==> config.mk <==
export PLATFORM = asap7
export DESIGN_NAME = slice_cfg_loader
export DESIGN_NICKNAME = d
export VERILOG_FILES = /design/src/rtl/slice_cfg_loader.sv
export SDC_FILE = /design/constraint.sdc
export NUM_CORES = 1
export LEC_CHECK = 0
export ABC_AREA = 1
export BUFFER_PORTS_ARGS = -buffer_cell BUFx2_ASAP7_75t_R
export CAP_MARGIN = 20
export CORE_MARGIN = 1.2
export CORE_UTILIZATION = 40
export CORNER = TC
export DETAILED_ROUTE_END_ITERATION = 8
export PLACE_DENSITY_LB_ADDON = 0.25
export SETUP_SLACK_MARGIN = 50.0
export SLEW_MARGIN = 20
export SYNTH_ARGS = -nofsm -noshare
export SYNTH_HDL_FRONTEND = slang
export SYNTH_SLANG_ARGS = --single-unit
export TNS_END_PERCENT = 20
==> constraint.sdc <==
# times in ps, capacitances in fF
create_clock -name cclk -period 470 [get_ports cclk]
set_clock_uncertainty 5 [all_clocks]
set_input_delay 47 -clock cclk [delete_from_list [all_inputs] [get_ports cclk]]
set_output_delay 47 -clock cclk [all_outputs]
set_load 5 [all_outputs]
==> src/rtl/slice_cfg_loader.sv <==
// slice_cfg_loader: serializes config-bus words into CHAIN_W-bit beats for one slice's config chain.
//   cclk/rst_n            : config clock, asynchronous active-low reset
//   start/abort           : begin a frame (IDLE only) / cancel from any state
//   s_data/s_valid/s_ready: bitstream word stream, LSB shifted out first
//   cfg_data/cen          : beat to the slice, valid while cen is high
//   busy/done/beat_idx    : not-IDLE flag, end-of-frame pulse, beats issued in this frame
module slice_cfg_loader #(
  parameter int WORD_W = 32,
  parameter int CHAIN_W = 8,
  parameter int FRAME_BITS = 139,
  localparam int BEATS = (FRAME_BITS + CHAIN_W - 1) / CHAIN_W,
  localparam int BI_W = $clog2(BEATS + 1)
) (
  input  logic               cclk,
  input  logic               rst_n,
  input  logic               start,
  input  logic               abort,
  input  logic [WORD_W-1:0]  s_data,
  input  logic               s_valid,
  output logic               s_ready,
  output logic [CHAIN_W-1:0] cfg_data,
  output logic               cen,
  output logic               busy,
  output logic               done,
  output logic [BI_W-1:0]    beat_idx
);
  localparam int RATIO = WORD_W / CHAIN_W;
  localparam int SUB_W = RATIO > 1 ? $clog2(RATIO) : 1;
  typedef enum logic [1:0] {IDLE, LOAD, SHIFT, DONE} state_t;
  state_t state_q, state_d;
  logic [WORD_W-1:0] sreg_q, sreg_d;
  logic [SUB_W-1:0] sub_q, sub_d;
  logic [BI_W-1:0] beat_q, beat_d;
  logic s_ready_q, s_ready_d, cen_q, cen_d, busy_q, busy_d, done_q, done_d;
  always_comb begin
    state_d = state_q;
    sreg_d = sreg_q;
    sub_d = sub_q;
    beat_d = beat_q;
    case (state_q)
      IDLE: if (start) begin
        state_d = LOAD;
        beat_d = '0;
      end
      LOAD: if (s_valid) begin
        sreg_d = s_data;
        sub_d = '0;
        state_d = SHIFT;
      end
      SHIFT: begin
        sreg_d = sreg_q >> CHAIN_W;
        sub_d = sub_q + SUB_W'(1);
        beat_d = beat_q + BI_W'(1);
        // the last beat of the frame ends it even mid-word; leftover word bits are dropped
        state_d = beat_q == BI_W'(BEATS - 1) ? DONE : sub_q == SUB_W'(RATIO - 1) ? LOAD : SHIFT;
      end
      default: state_d = IDLE;
    endcase
    if (abort) begin
      state_d = IDLE;
      beat_d = '0;
    end
    // flags are registered from the next state so nothing combinational reaches cen from s_valid
    s_ready_d = state_d == LOAD;
    cen_d = state_d == SHIFT;
    busy_d = state_d != IDLE;
    done_d = state_d == DONE;
  end
  always_ff @(posedge cclk or negedge rst_n)
    if (!rst_n) begin
      state_q <= IDLE;
      sreg_q <= '0;
      sub_q <= '0;
      beat_q <= '0;
      s_ready_q <= 1'b0;
      cen_q <= 1'b0;
      busy_q <= 1'b0;
      done_q <= 1'b0;
    end else begin
      state_q <= state_d;
      sreg_q <= sreg_d;
      sub_q <= sub_d;
      beat_q <= beat_d;
      s_ready_q <= s_ready_d;
      cen_q <= cen_d;
      busy_q <= busy_d;
      done_q <= done_d;
    end
  // bits whose frame position lies past FRAME_BITS are padding and go out as zero
  always_comb
    for (int i = 0; i < CHAIN_W; i++)
      cfg_data[i] = cen_q && sreg_q[i] && (int'(beat_q) * CHAIN_W + i < FRAME_BITS);
  assign s_ready = s_ready_q;
  assign cen = cen_q;
  assign busy = busy_q;
  assign done = done_q;
  assign beat_idx = beat_q;
endmodule

==> results of run 1 <==
==> final cells by class <==
class | instances | area, um^2 | share of cell area (%)
Sequential cell | 45 | 17.1 | 38.8
Multi-Input combinational cell | 118 | 14.1 | 32.0
Tie cell | 45 | 1.97 | 4.48
Timing Repair Buffer | 86 | 6.28 | 14.3
Tap cell | 66 | 1.92 | 4.38
Clock buffer | 7 | 0.510 | 1.16
Clock inverter | 1 | 0.0875 | 0.199
Inverter | 45 | 2.07 | 4.71
==> cell usage after synthesis <==
master	n	area [um^2]
BUFx3	3	0.262
TIEHIx1	1	0.0437
DFFASRHQNx1	45	17.1
AO22x1	1	0.131
INVx1	40	1.75
INVx2	3	0.175
BUFx6f	2	0.292
NOR3x1	7	1.12
AOI22x1	24	3.50
AND3x1	1	0.0875
NAND2x2	2	0.292
NOR2x2	2	0.292
BUFx4f	4	0.467
OAI22x1	2	0.292
NAND3x2	1	0.292
BUFx2	1	0.0729
XOR2x2	3	0.481
NAND2x1	11	0.962
INVx3	2	0.146
AO21x1	12	1.05
OAI21x1	30	3.50
NOR2x1	19	1.66
NAND3x1	2	0.321
AND2x2	1	0.0875
==> final timing paths <==
path / from / to / depth (start not counted)
setup reg to reg: state_q[1] / sreg_q[30] / 5
setup / recovery: beat_idx[1] / cfg_data[6] / 4
min in group asynchronous: rst_n / busy / 1
hold / removal: s_data[18] / sreg_q[18] / 4
max in group asynchronous: rst_n / sreg_q[8] / 1
hold reg to reg: sreg_q[20] / sreg_q[20] / 1
==> sequential cells by signal (all words and copies together), names as in the netlist <==
signal	flops
beat_idx	5
cen	1
s_ready	1
state_q	2
sub_q	2
busy	1
done	1
sreg_q	32
==> power groups by stage <==
stage / sequential (mW) / combinational [mW] / clock, mW
floorplan: 0.159 / 0.0628 / 0
global placement: 0.162 / 0.0731 / 0
detailed placement: 0.163 / 0.0742 / 0
CTS: 0.159 / 0.0787 / 0.0527
global route: 0.161 / 0.0839 / 0.0550
finish: 0.159 / 0.0783 / 0.0511
==> per-layer routing <==
metal | routed length [um] | part of all wire (%) | vias to the layer above | track usage, %
M7 | 0 | 0 | - | 0
M6 | 0 | 0 | 0 | 0
M5 | 48 | 8.3 | 0 | 3.25
M4 | 38 | 6.6 | 35 | 1.59
M3 | 278 | 48 | 99 | 11.3
M2 | 215 | 37 | 1195 | 11.7
M1 | - | - | 915 | -
==> stage by stage <==
step           setup slack (ps)  instance area, um^2
4_1_cts                     114                 44.0
3_5_place_dp                183                 41.0
5_1_grt                     100                 44.0
2_1_floorplan               215                 36.3
3_3_place_gp                186                 41.0
6_report                    118                 44.0
==> cells by family after synthesis <==
family,synth area share [%]
compound gates,24.7
simple gates,14.9
buf+inv,9.21
other cells,0.127
xor+xnor,1.40
flops,49.7
==> placed cells by master, fill, tap and decap left out <==
cell type,n
BUFx2,92
DFFASRHQNx1,45
TIEHIx1,45
INVx1,40
OAI21x1,30
AOI22x1,24
NOR2x1,19
AO21x1,12
NAND2x1,11
NOR3x1,7
INVx2,3
XOR2x2,3
INVx3,2
NAND3x1,2
NAND2x2,2
NOR2x2,2
OAI22x1,2
AND2x2,1
NAND3x2,1
AO22x1,1
AND3x1,1
INVx4,1
BUFx3,1
==> worst max-delay path, delay by kind of cell (launching register included) <==
kind                   cells  cell delay (ps)
AO/OA/AOI/OAI              1               63
buffers and inverters      1               32
flip-flops                 1               83
AND/OR/NAND/NOR            2               63
==> timing repair <==
action / in CTS / in global routing
setup endpoints to repair: 0 / 0
endpoints found under the hold margin: 32 / 0
hold buffers: 32 / 0
==> flow_summary.toml, run 1 <==
[status]
status = "complete, no violations"

[critical_path]
start_kind = "flip-flop"
cp.required_ps = 418
worstSetupPathType = "flip-flop to primary output"
slowest_delay_ps = 83
crit_fanout = 8
critPathArrivalTime_ps = 300
cp_slowest_cell = "DFFASRHQNx1"
cp_cell_sequence = "NAND3x1 > AO21x1 > NOR3x1 > BUFx2"
end_kind = "primary output"
reg2reg_slack_ps = 180

[drt]
drc = 0
drtIter0Drc = 35
detail_route.wl_per_cell_um = 1.40
wl_um = 580
drt-pass1-iter-count = 2
via_count = 2244
vias_per_cell = 5.43
ant_nets = 0

[sta]
rsz0062_at_grt = "false"
period_needed_ps = 352
fmaxAchievable_mhz = 2840
max-slew-margin-rel_pct = 39.0
tightest_slew_ps = 195
setup_viol = 0
post-route-period-util_pct = 74.8
hold_viol_final = 0
slew_violations = 0
setup_tns_ps = 0
whs_ps = 13.8

[die]
core_um2 = 81.8
start_util_pct = 42.0
die_x_um = 11.7
rows = 33
die_area_um2 = 136
num_io_pins = 54
fp.dieH_um = 11.7

[clocking]
cts-resized-gates = 0
cts_tree = "done"
htreeDepth = 2
numCtsBuffers = 5
cts_setup_buffers = 0
cts_buffer_depth = 2
clkLatencyLatePin_ps = 55
clock_sinks = 45
cts.clk_slew.worst_paths_ps = 40
root_buffer = "BUFx2"

[yosys]
ys_types = 24
ys_ff_latch = 45
synth_warnings = 1
synth.avg_cell_area_um2 = 0.157
mappedNetlistArea_um2 = 34.3
syn_inst = 219
seq_area_frac_synth_pct = 49.7

[pwr]
power_leakage_nw = 28.6
power_frac_comb_pct = 27.2
power.density_mw_per_mm2 = 6550
p_clk_share_pct = 17.7
power_switching_mw = 0.106
seqPwrFrac_pct = 55.1
total_power_mw = 0.288
intPower_mw = 0.182
switching_share_pct = 36.7
worst_ir_drop_vdd_uv = 1630

[place]
portBuffers = 53
gp_congestion = 0.516
placed_cells = 373
place_hpwl_um = 428

[global_route]
grt_use_total_pct = 5.67
grt_pass1_vias = 2309
grt_max_degree = 46
grt_pass1_wl_um = 1000
grt_overflow_total = 0

[job]
cap_viol_max_count = 0

[final_layout]
area.growth.synth_to_final_pct = 28.1
final_cells = 413
num-fill-cells = 473
nNetsFinal = 383
diodes = 0
final_util_pct = 53.8
drive_gt1_share_pct = 31.1

[min_path]
hold_class = "input pin to flip-flop"
Note: power is estimated with default switching activity, not from simulation.
==> run 2: changes to the inputs <==
- clock period: 470 -> 370 ps (I/O delays scaled with it)
==> run 2 against run 1 <==
  * Routed wire length shrank 1.6%
  * Largest cell class unchanged
  * Final cell count grew 1.7%
  * Worst hold slack lost 9.6 ps
  * Clock power grew 70%
==> flow_summary.toml, run 2 (synthesis gave the netlist of run 1 again) <==
[status]
status = "complete, no violations"

[place]
place_hpwl_um = 435
dpl_worst_slack_ps = 86.2
gp_congestion = 0.518
portBuffers = 53
placed_cells = 375

[pwr]
switching_share_pct = 34.3
intPower_mw = 0.255
seqPwrFrac_pct = 51.9
power.density_mw_per_mm2 = 8620
p_clk_share_pct = 22.4
power_frac_comb_pct = 25.7
worst_ir_drop_vdd_uv = 2280
power_switching_mw = 0.133
power_leakage_nw = 30.7

[drt]
routed.top_layer = "M5"
dr_wl_m3_um = 275
drtIter0Drc = 75
vias_per_cell = 5.42
wl_m2_um = 215
wl_um = 571
wl_m4_um = 32
detail_route.wl_per_cell_um = 1.36
via_count = 2276
drc = 0
drt-pass1-iter-count = 2
ant_nets = 0

[critical_path]
end_kind = "primary output"
cp_cell_sequence = "INVx3 > NAND2x1 > NOR2x2 > NOR3x1 > BUFx2"
crit_fanout = 6
cp.required_ps = 328
slowest_delay_ps = 86
r2r_cells = 4
worstSetupPathType = "flip-flop to primary output"
critPathArrivalTime_ps = 261
start_kind = "flip-flop"
cp_slowest_cell = "DFFASRHQNx1"

[die]
start_util_pct = 42.0
die_x_um = 11.7
rows = 33
num_io_pins = 54
fp.dieH_um = 11.7
core_um2 = 81.8
die_area_um2 = 136

[sta]
hold_viol_final = 0
rsz0062_at_grt = "false"
period_needed_ps = 303
setup_viol = 0
tightest_slew_ps = 197
layout_setup_ws_ps = 66.8
max-slew-margin-rel_pct = 38.4
slew_violations = 0
fmaxAchievable_mhz = 3300
setup_tns_ps = 0
post-route-period-util_pct = 81.9

[job]
cap_viol_max_count = 0

[clocking]
cts_tree = "done"
numCtsBuffers = 5
clock_sinks = 45
cts.clk_slew.worst_paths_ps = 39
cts_buffer_depth = 2
clkLatencyLatePin_ps = 54
root_buffer = "BUFx2"
htreeDepth = 2

[final_layout]
area.growth.synth_to_final_pct = 31.0
drive_gt1_share_pct = 32.8
top_register = "sreg_q"
largest_reg_flops = 32
final_cells = 420
layout_common_cells = "90 x BUFx2, 45 x DFFASRHQNx1, 45 x TIEHIx1, 40 x INVx1, 30 x OAI21x1"
nNetsFinal = 390
final_common_cell = "BUFx2"
final_util_pct = 55.0
diodes = 0

[global_route]
grt_pass1_vias = 2206
grt_pass1_wl_um = 964
grt_max_degree = 46
grt_use_total_pct = 5.51
grt_overflow_total = 0

[min_path]
hold_path_depth = 4
hold_class = "input pin to flip-flop"
-- run 2: changes by cell type in the layout (fill, tap and decap cells not counted) --
cell and delta:
BUFx10 +1, AO21x1 -1, INVx4 -1, BUFx2 -2, AO21x2 +1, BUFx6f +1, BUFx3 +6, BUFx8 +2
-- run 2: final timing paths --
kind | slack (ps) | from | end
setup reg to reg | 86 | state_q[1] | sreg_q[1]
max in group asynchronous | 308 | rst_n | sreg_q[7]
min in group asynchronous | 11 | rst_n | sub_q[1]
hold / removal | 4 | s_data[2] | sreg_q[2]
setup / recovery | 67 | beat_idx[0] | cfg_data[6]
hold reg to reg | 48 | sreg_q[8] | sreg_q[8]
-- run 2: power groups by stage --
stage               clock (mW)  combinational, mW  sequential, mW
finish                  0.0867             0.0998           0.201
global route            0.0917              0.107           0.204
CTS                     0.0891              0.101           0.202
detailed placement           0             0.0948           0.206
global placement             0             0.0939           0.206
floorplan                    0             0.0797           0.203
-- run 2: metrics by stage --
stage               cell area, um^2  hold slack (ps)  total power [mW]
global placement               41.3             51.4             0.300
global route                   45.0            0.364             0.403
detailed placement             41.3             51.8             0.301
CTS                            44.8             2.20             0.391
finish                         45.0             4.21             0.388
floorplan                      36.3             10.8             0.282
-- run 2: critical path: cells and delay by family, from the launching register on --
kind	cells	cell delay, ps
simple gates	3	69
buf+inv	2	49
flops	1	86
-- run 2: metal layers --
layer | GRT usage, % | up-vias
M5 | 3.31 | 0
M6 | 0 | 0
M2 | 11.2 | 1223
M7 | 0 | -
M3 | 10.8 | 89
M1 | - | 929
M4 | 1.79 | 35
-- run 2: timing repair --
| action | in CTS | in global routing |
|---|---|---|
| setup buffers | 3 | 2 |
| hold endpoints to repair | 32 | 0 |
| cloned | 0 | 0 |
| resized for setup | 1 | 0 |
| hold buffers | 32 | 0 |
| pin swaps | 0 | 2 |
| endpoints found under the setup margin | 8 | 8 |
-- run 2: area by class of cell --
cell class	count	area, um^2
multi-input combinational	118	14.1
inverter	45	2.07
timing repair buffer	93	6.95
tap	66	1.92
sequential	45	17.1
tie	45	1.97
fill	474	36.8
clock buffer	8	0.919
==> run 3: changes to the inputs <==
- clock period: 370 -> 290 ps (I/O delays scaled with it)
==> run 3 against run 2 <==
  * The run now ends with hold timing unresolved
  * Critical endpoint unchanged
  * Non-clock buffer count is 40 higher
  * Largest power group unchanged
  * Combinational power increased by 43%
  * Sequential power increased by 27%
  * Largest cell class unchanged
  * Worst hold slack worse by 8.1 ps
  * Count of clock-buffer cells in the layout is 2 lower
==> flow_summary.toml, run 3 (synthesis gave the netlist of run 1 again) <==
[drt]
wl_m4_um = 38
detail_route.wl_per_cell_um = 1.36
routed.top_layer = "M5"
via_count = 2459
wl_m2_um = 227
drt-pass1-iter-count = 2
dr_wl_m3_um = 310
drc = 0
vias_per_cell = 5.35
drtIter0Drc = 45
ant_nets = 0
wl_um = 625

[place]
dpl-instance-area_um2 = 41.6
dpl_worst_slack_ps = 34.8
portBuffers = 53
place_hpwl_um = 453
gp_congestion = 0.507

[die]
die_x_um = 11.7
num_io_pins = 54
die_area_um2 = 136
core_um2 = 81.8
fp.dieH_um = 11.7
rows = 33
start_util_pct = 42.0

[status]
violations = "hold timing"
status = "complete, but fails checks"

[critical_path]
r2r_end = "sreg_q[7]"
worstSetupPathType = "flip-flop to primary output"
cp.required_ps = 256
reg2reg_slack_ps = 52
worstReg2RegStart = "state_q[1]"
start_kind = "flip-flop"
end_kind = "primary output"
crit_fanout = 8
critPathArrivalTime_ps = 249
r2r_cells = 6

[sta]
period_needed_ps = 283
max-slew-margin-rel_pct = 35.2
slew_violations = 0
tightest_slew_ps = 207
fmaxAchievable_mhz = 3530
post-route-period-util_pct = 97.7
layout_setup_ws_ps = 6.74
rsz0062_at_grt = "true"
setup_viol = 0
whs_ps = -3.87
hold_viol_final = 3

[pwr]
power_leakage_nw = 36.0
power.density_mw_per_mm2 = 9970
total_power_mw = 0.484
worst_ir_drop_vdd_uv = 2490

[clocking]
clkLatencyLatePin_ps = 56
cts_tree = "done"
htreeDepth = 2
cts_buffer_depth = 2
root_buffer = "BUFx2"
cts.clk_slew.worst_paths_ps = 41
clock_sinks = 45
numCtsBuffers = 5

[final_layout]
final_common_cell = "BUFx2"
postLayoutCellArea_um2 = 48.5
num-fill-cells = 458
drive_gt1_share_pct = 40.9
area.growth.synth_to_final_pct = 41.3
largest_reg_flops = 32
nNetsFinal = 430
diodes = 0
top_register = "sreg_q"
layout_common_cells = "113 x BUFx2, 45 x DFFASRHQNx1, 45 x TIEHIx1, 38 x INVx1, 30 x OAI21x1"

[global_route]
grt_use_total_pct = 5.96
grt_max_degree = 46
grt_overflow_total = 0
grt_pass1_wl_um = 1060
grt_pass1_vias = 2483

[job]
cap_viol_max_count = 0

[min_path]
hold_class = "input pin to asynchronous set/reset pin"
[run 3: cell types whose count changed in the layout (fill, tap and decap cells not counted), sizes merged]
cell  change
BUF      +38
INV       +2
[run 3: worst max-delay path by stage]
| stage | endpoint | start | slack (ps) |
|---|---|---|---|
| 6_report | cfg_data[6] | beat_idx[3] | 7 |
| 5_1_grt | cfg_data[6] | beat_idx[3] | -7 |
| 4_1_cts | cfg_data[6] | beat_idx[3] | 4 |
| 3_5_place_dp | sub_q[0] | state_q[1] | 35 |
| 3_3_place_gp | sub_q[0] | state_q[1] | 38 |
| 2_1_floorplan | cfg_data[3] | beat_idx[1] | 53 |
[run 3: per-layer routing]
layer  global-route usage (%)  up-vias
M1                          -     1009
M2                       12.3     1301
M3                       11.9      114
M4                       1.79       35
M5                       3.28        0
M6                          0        0
M7                          0        -
[run 3: cell type report]
cell class,count,area (um^2),share of cell area (%)
Tap cell,66,1.92,3.97
Inverter,45,2.11,4.36
Timing Repair Buffer,133,10.6,21.8
Tie cell,45,1.97,4.06
Multi-Input combinational cell,118,14.3,29.4
Sequential cell,45,17.1,35.2
Clock inverter,2,0.175,0.361
Clock buffer,6,0.437,0.902
[run 3: where the power goes]
part / switching [mW] / internal [mW]
Sequential: 0.0419 / 0.214
Clock: 0.0599 / 0.0247
Combinational: 0.0770 / 0.0658
[run 3: critical path, stage by stage, from the launching register on]
cell and delay, ps:
DFFASRHQNx1 74, NAND3x1 28, AO21x2 44, NOR3x1 19
BUFx3 27
[run 3: through the flow]
| stage | cells | TNS (ps) | util [%] |
|---|---|---|---|
| 6_report | 460 | 0 | 59.3 |
| 4_1_cts | 456 | 0 | 58.2 |
| 2_1_floorplan | 263 | 0 | - |
| 3_5_place_dp | 377 | 0 | 50.9 |
| 5_1_grt | 460 | -40.7 | 59.3 |
| 3_3_place_gp | 377 | 0 | 50.9 |
[run 3: repair_timing]
item / CTS / global route
resized for setup: 9 / 13
hold buffers: 65 / 0
endpoints found under the setup margin: 42 / 52
setup buffers: 6 / 4
pin swaps: 0 / 8
gates cloned: 0 / 0
endpoints found under the hold margin: 33 / 0
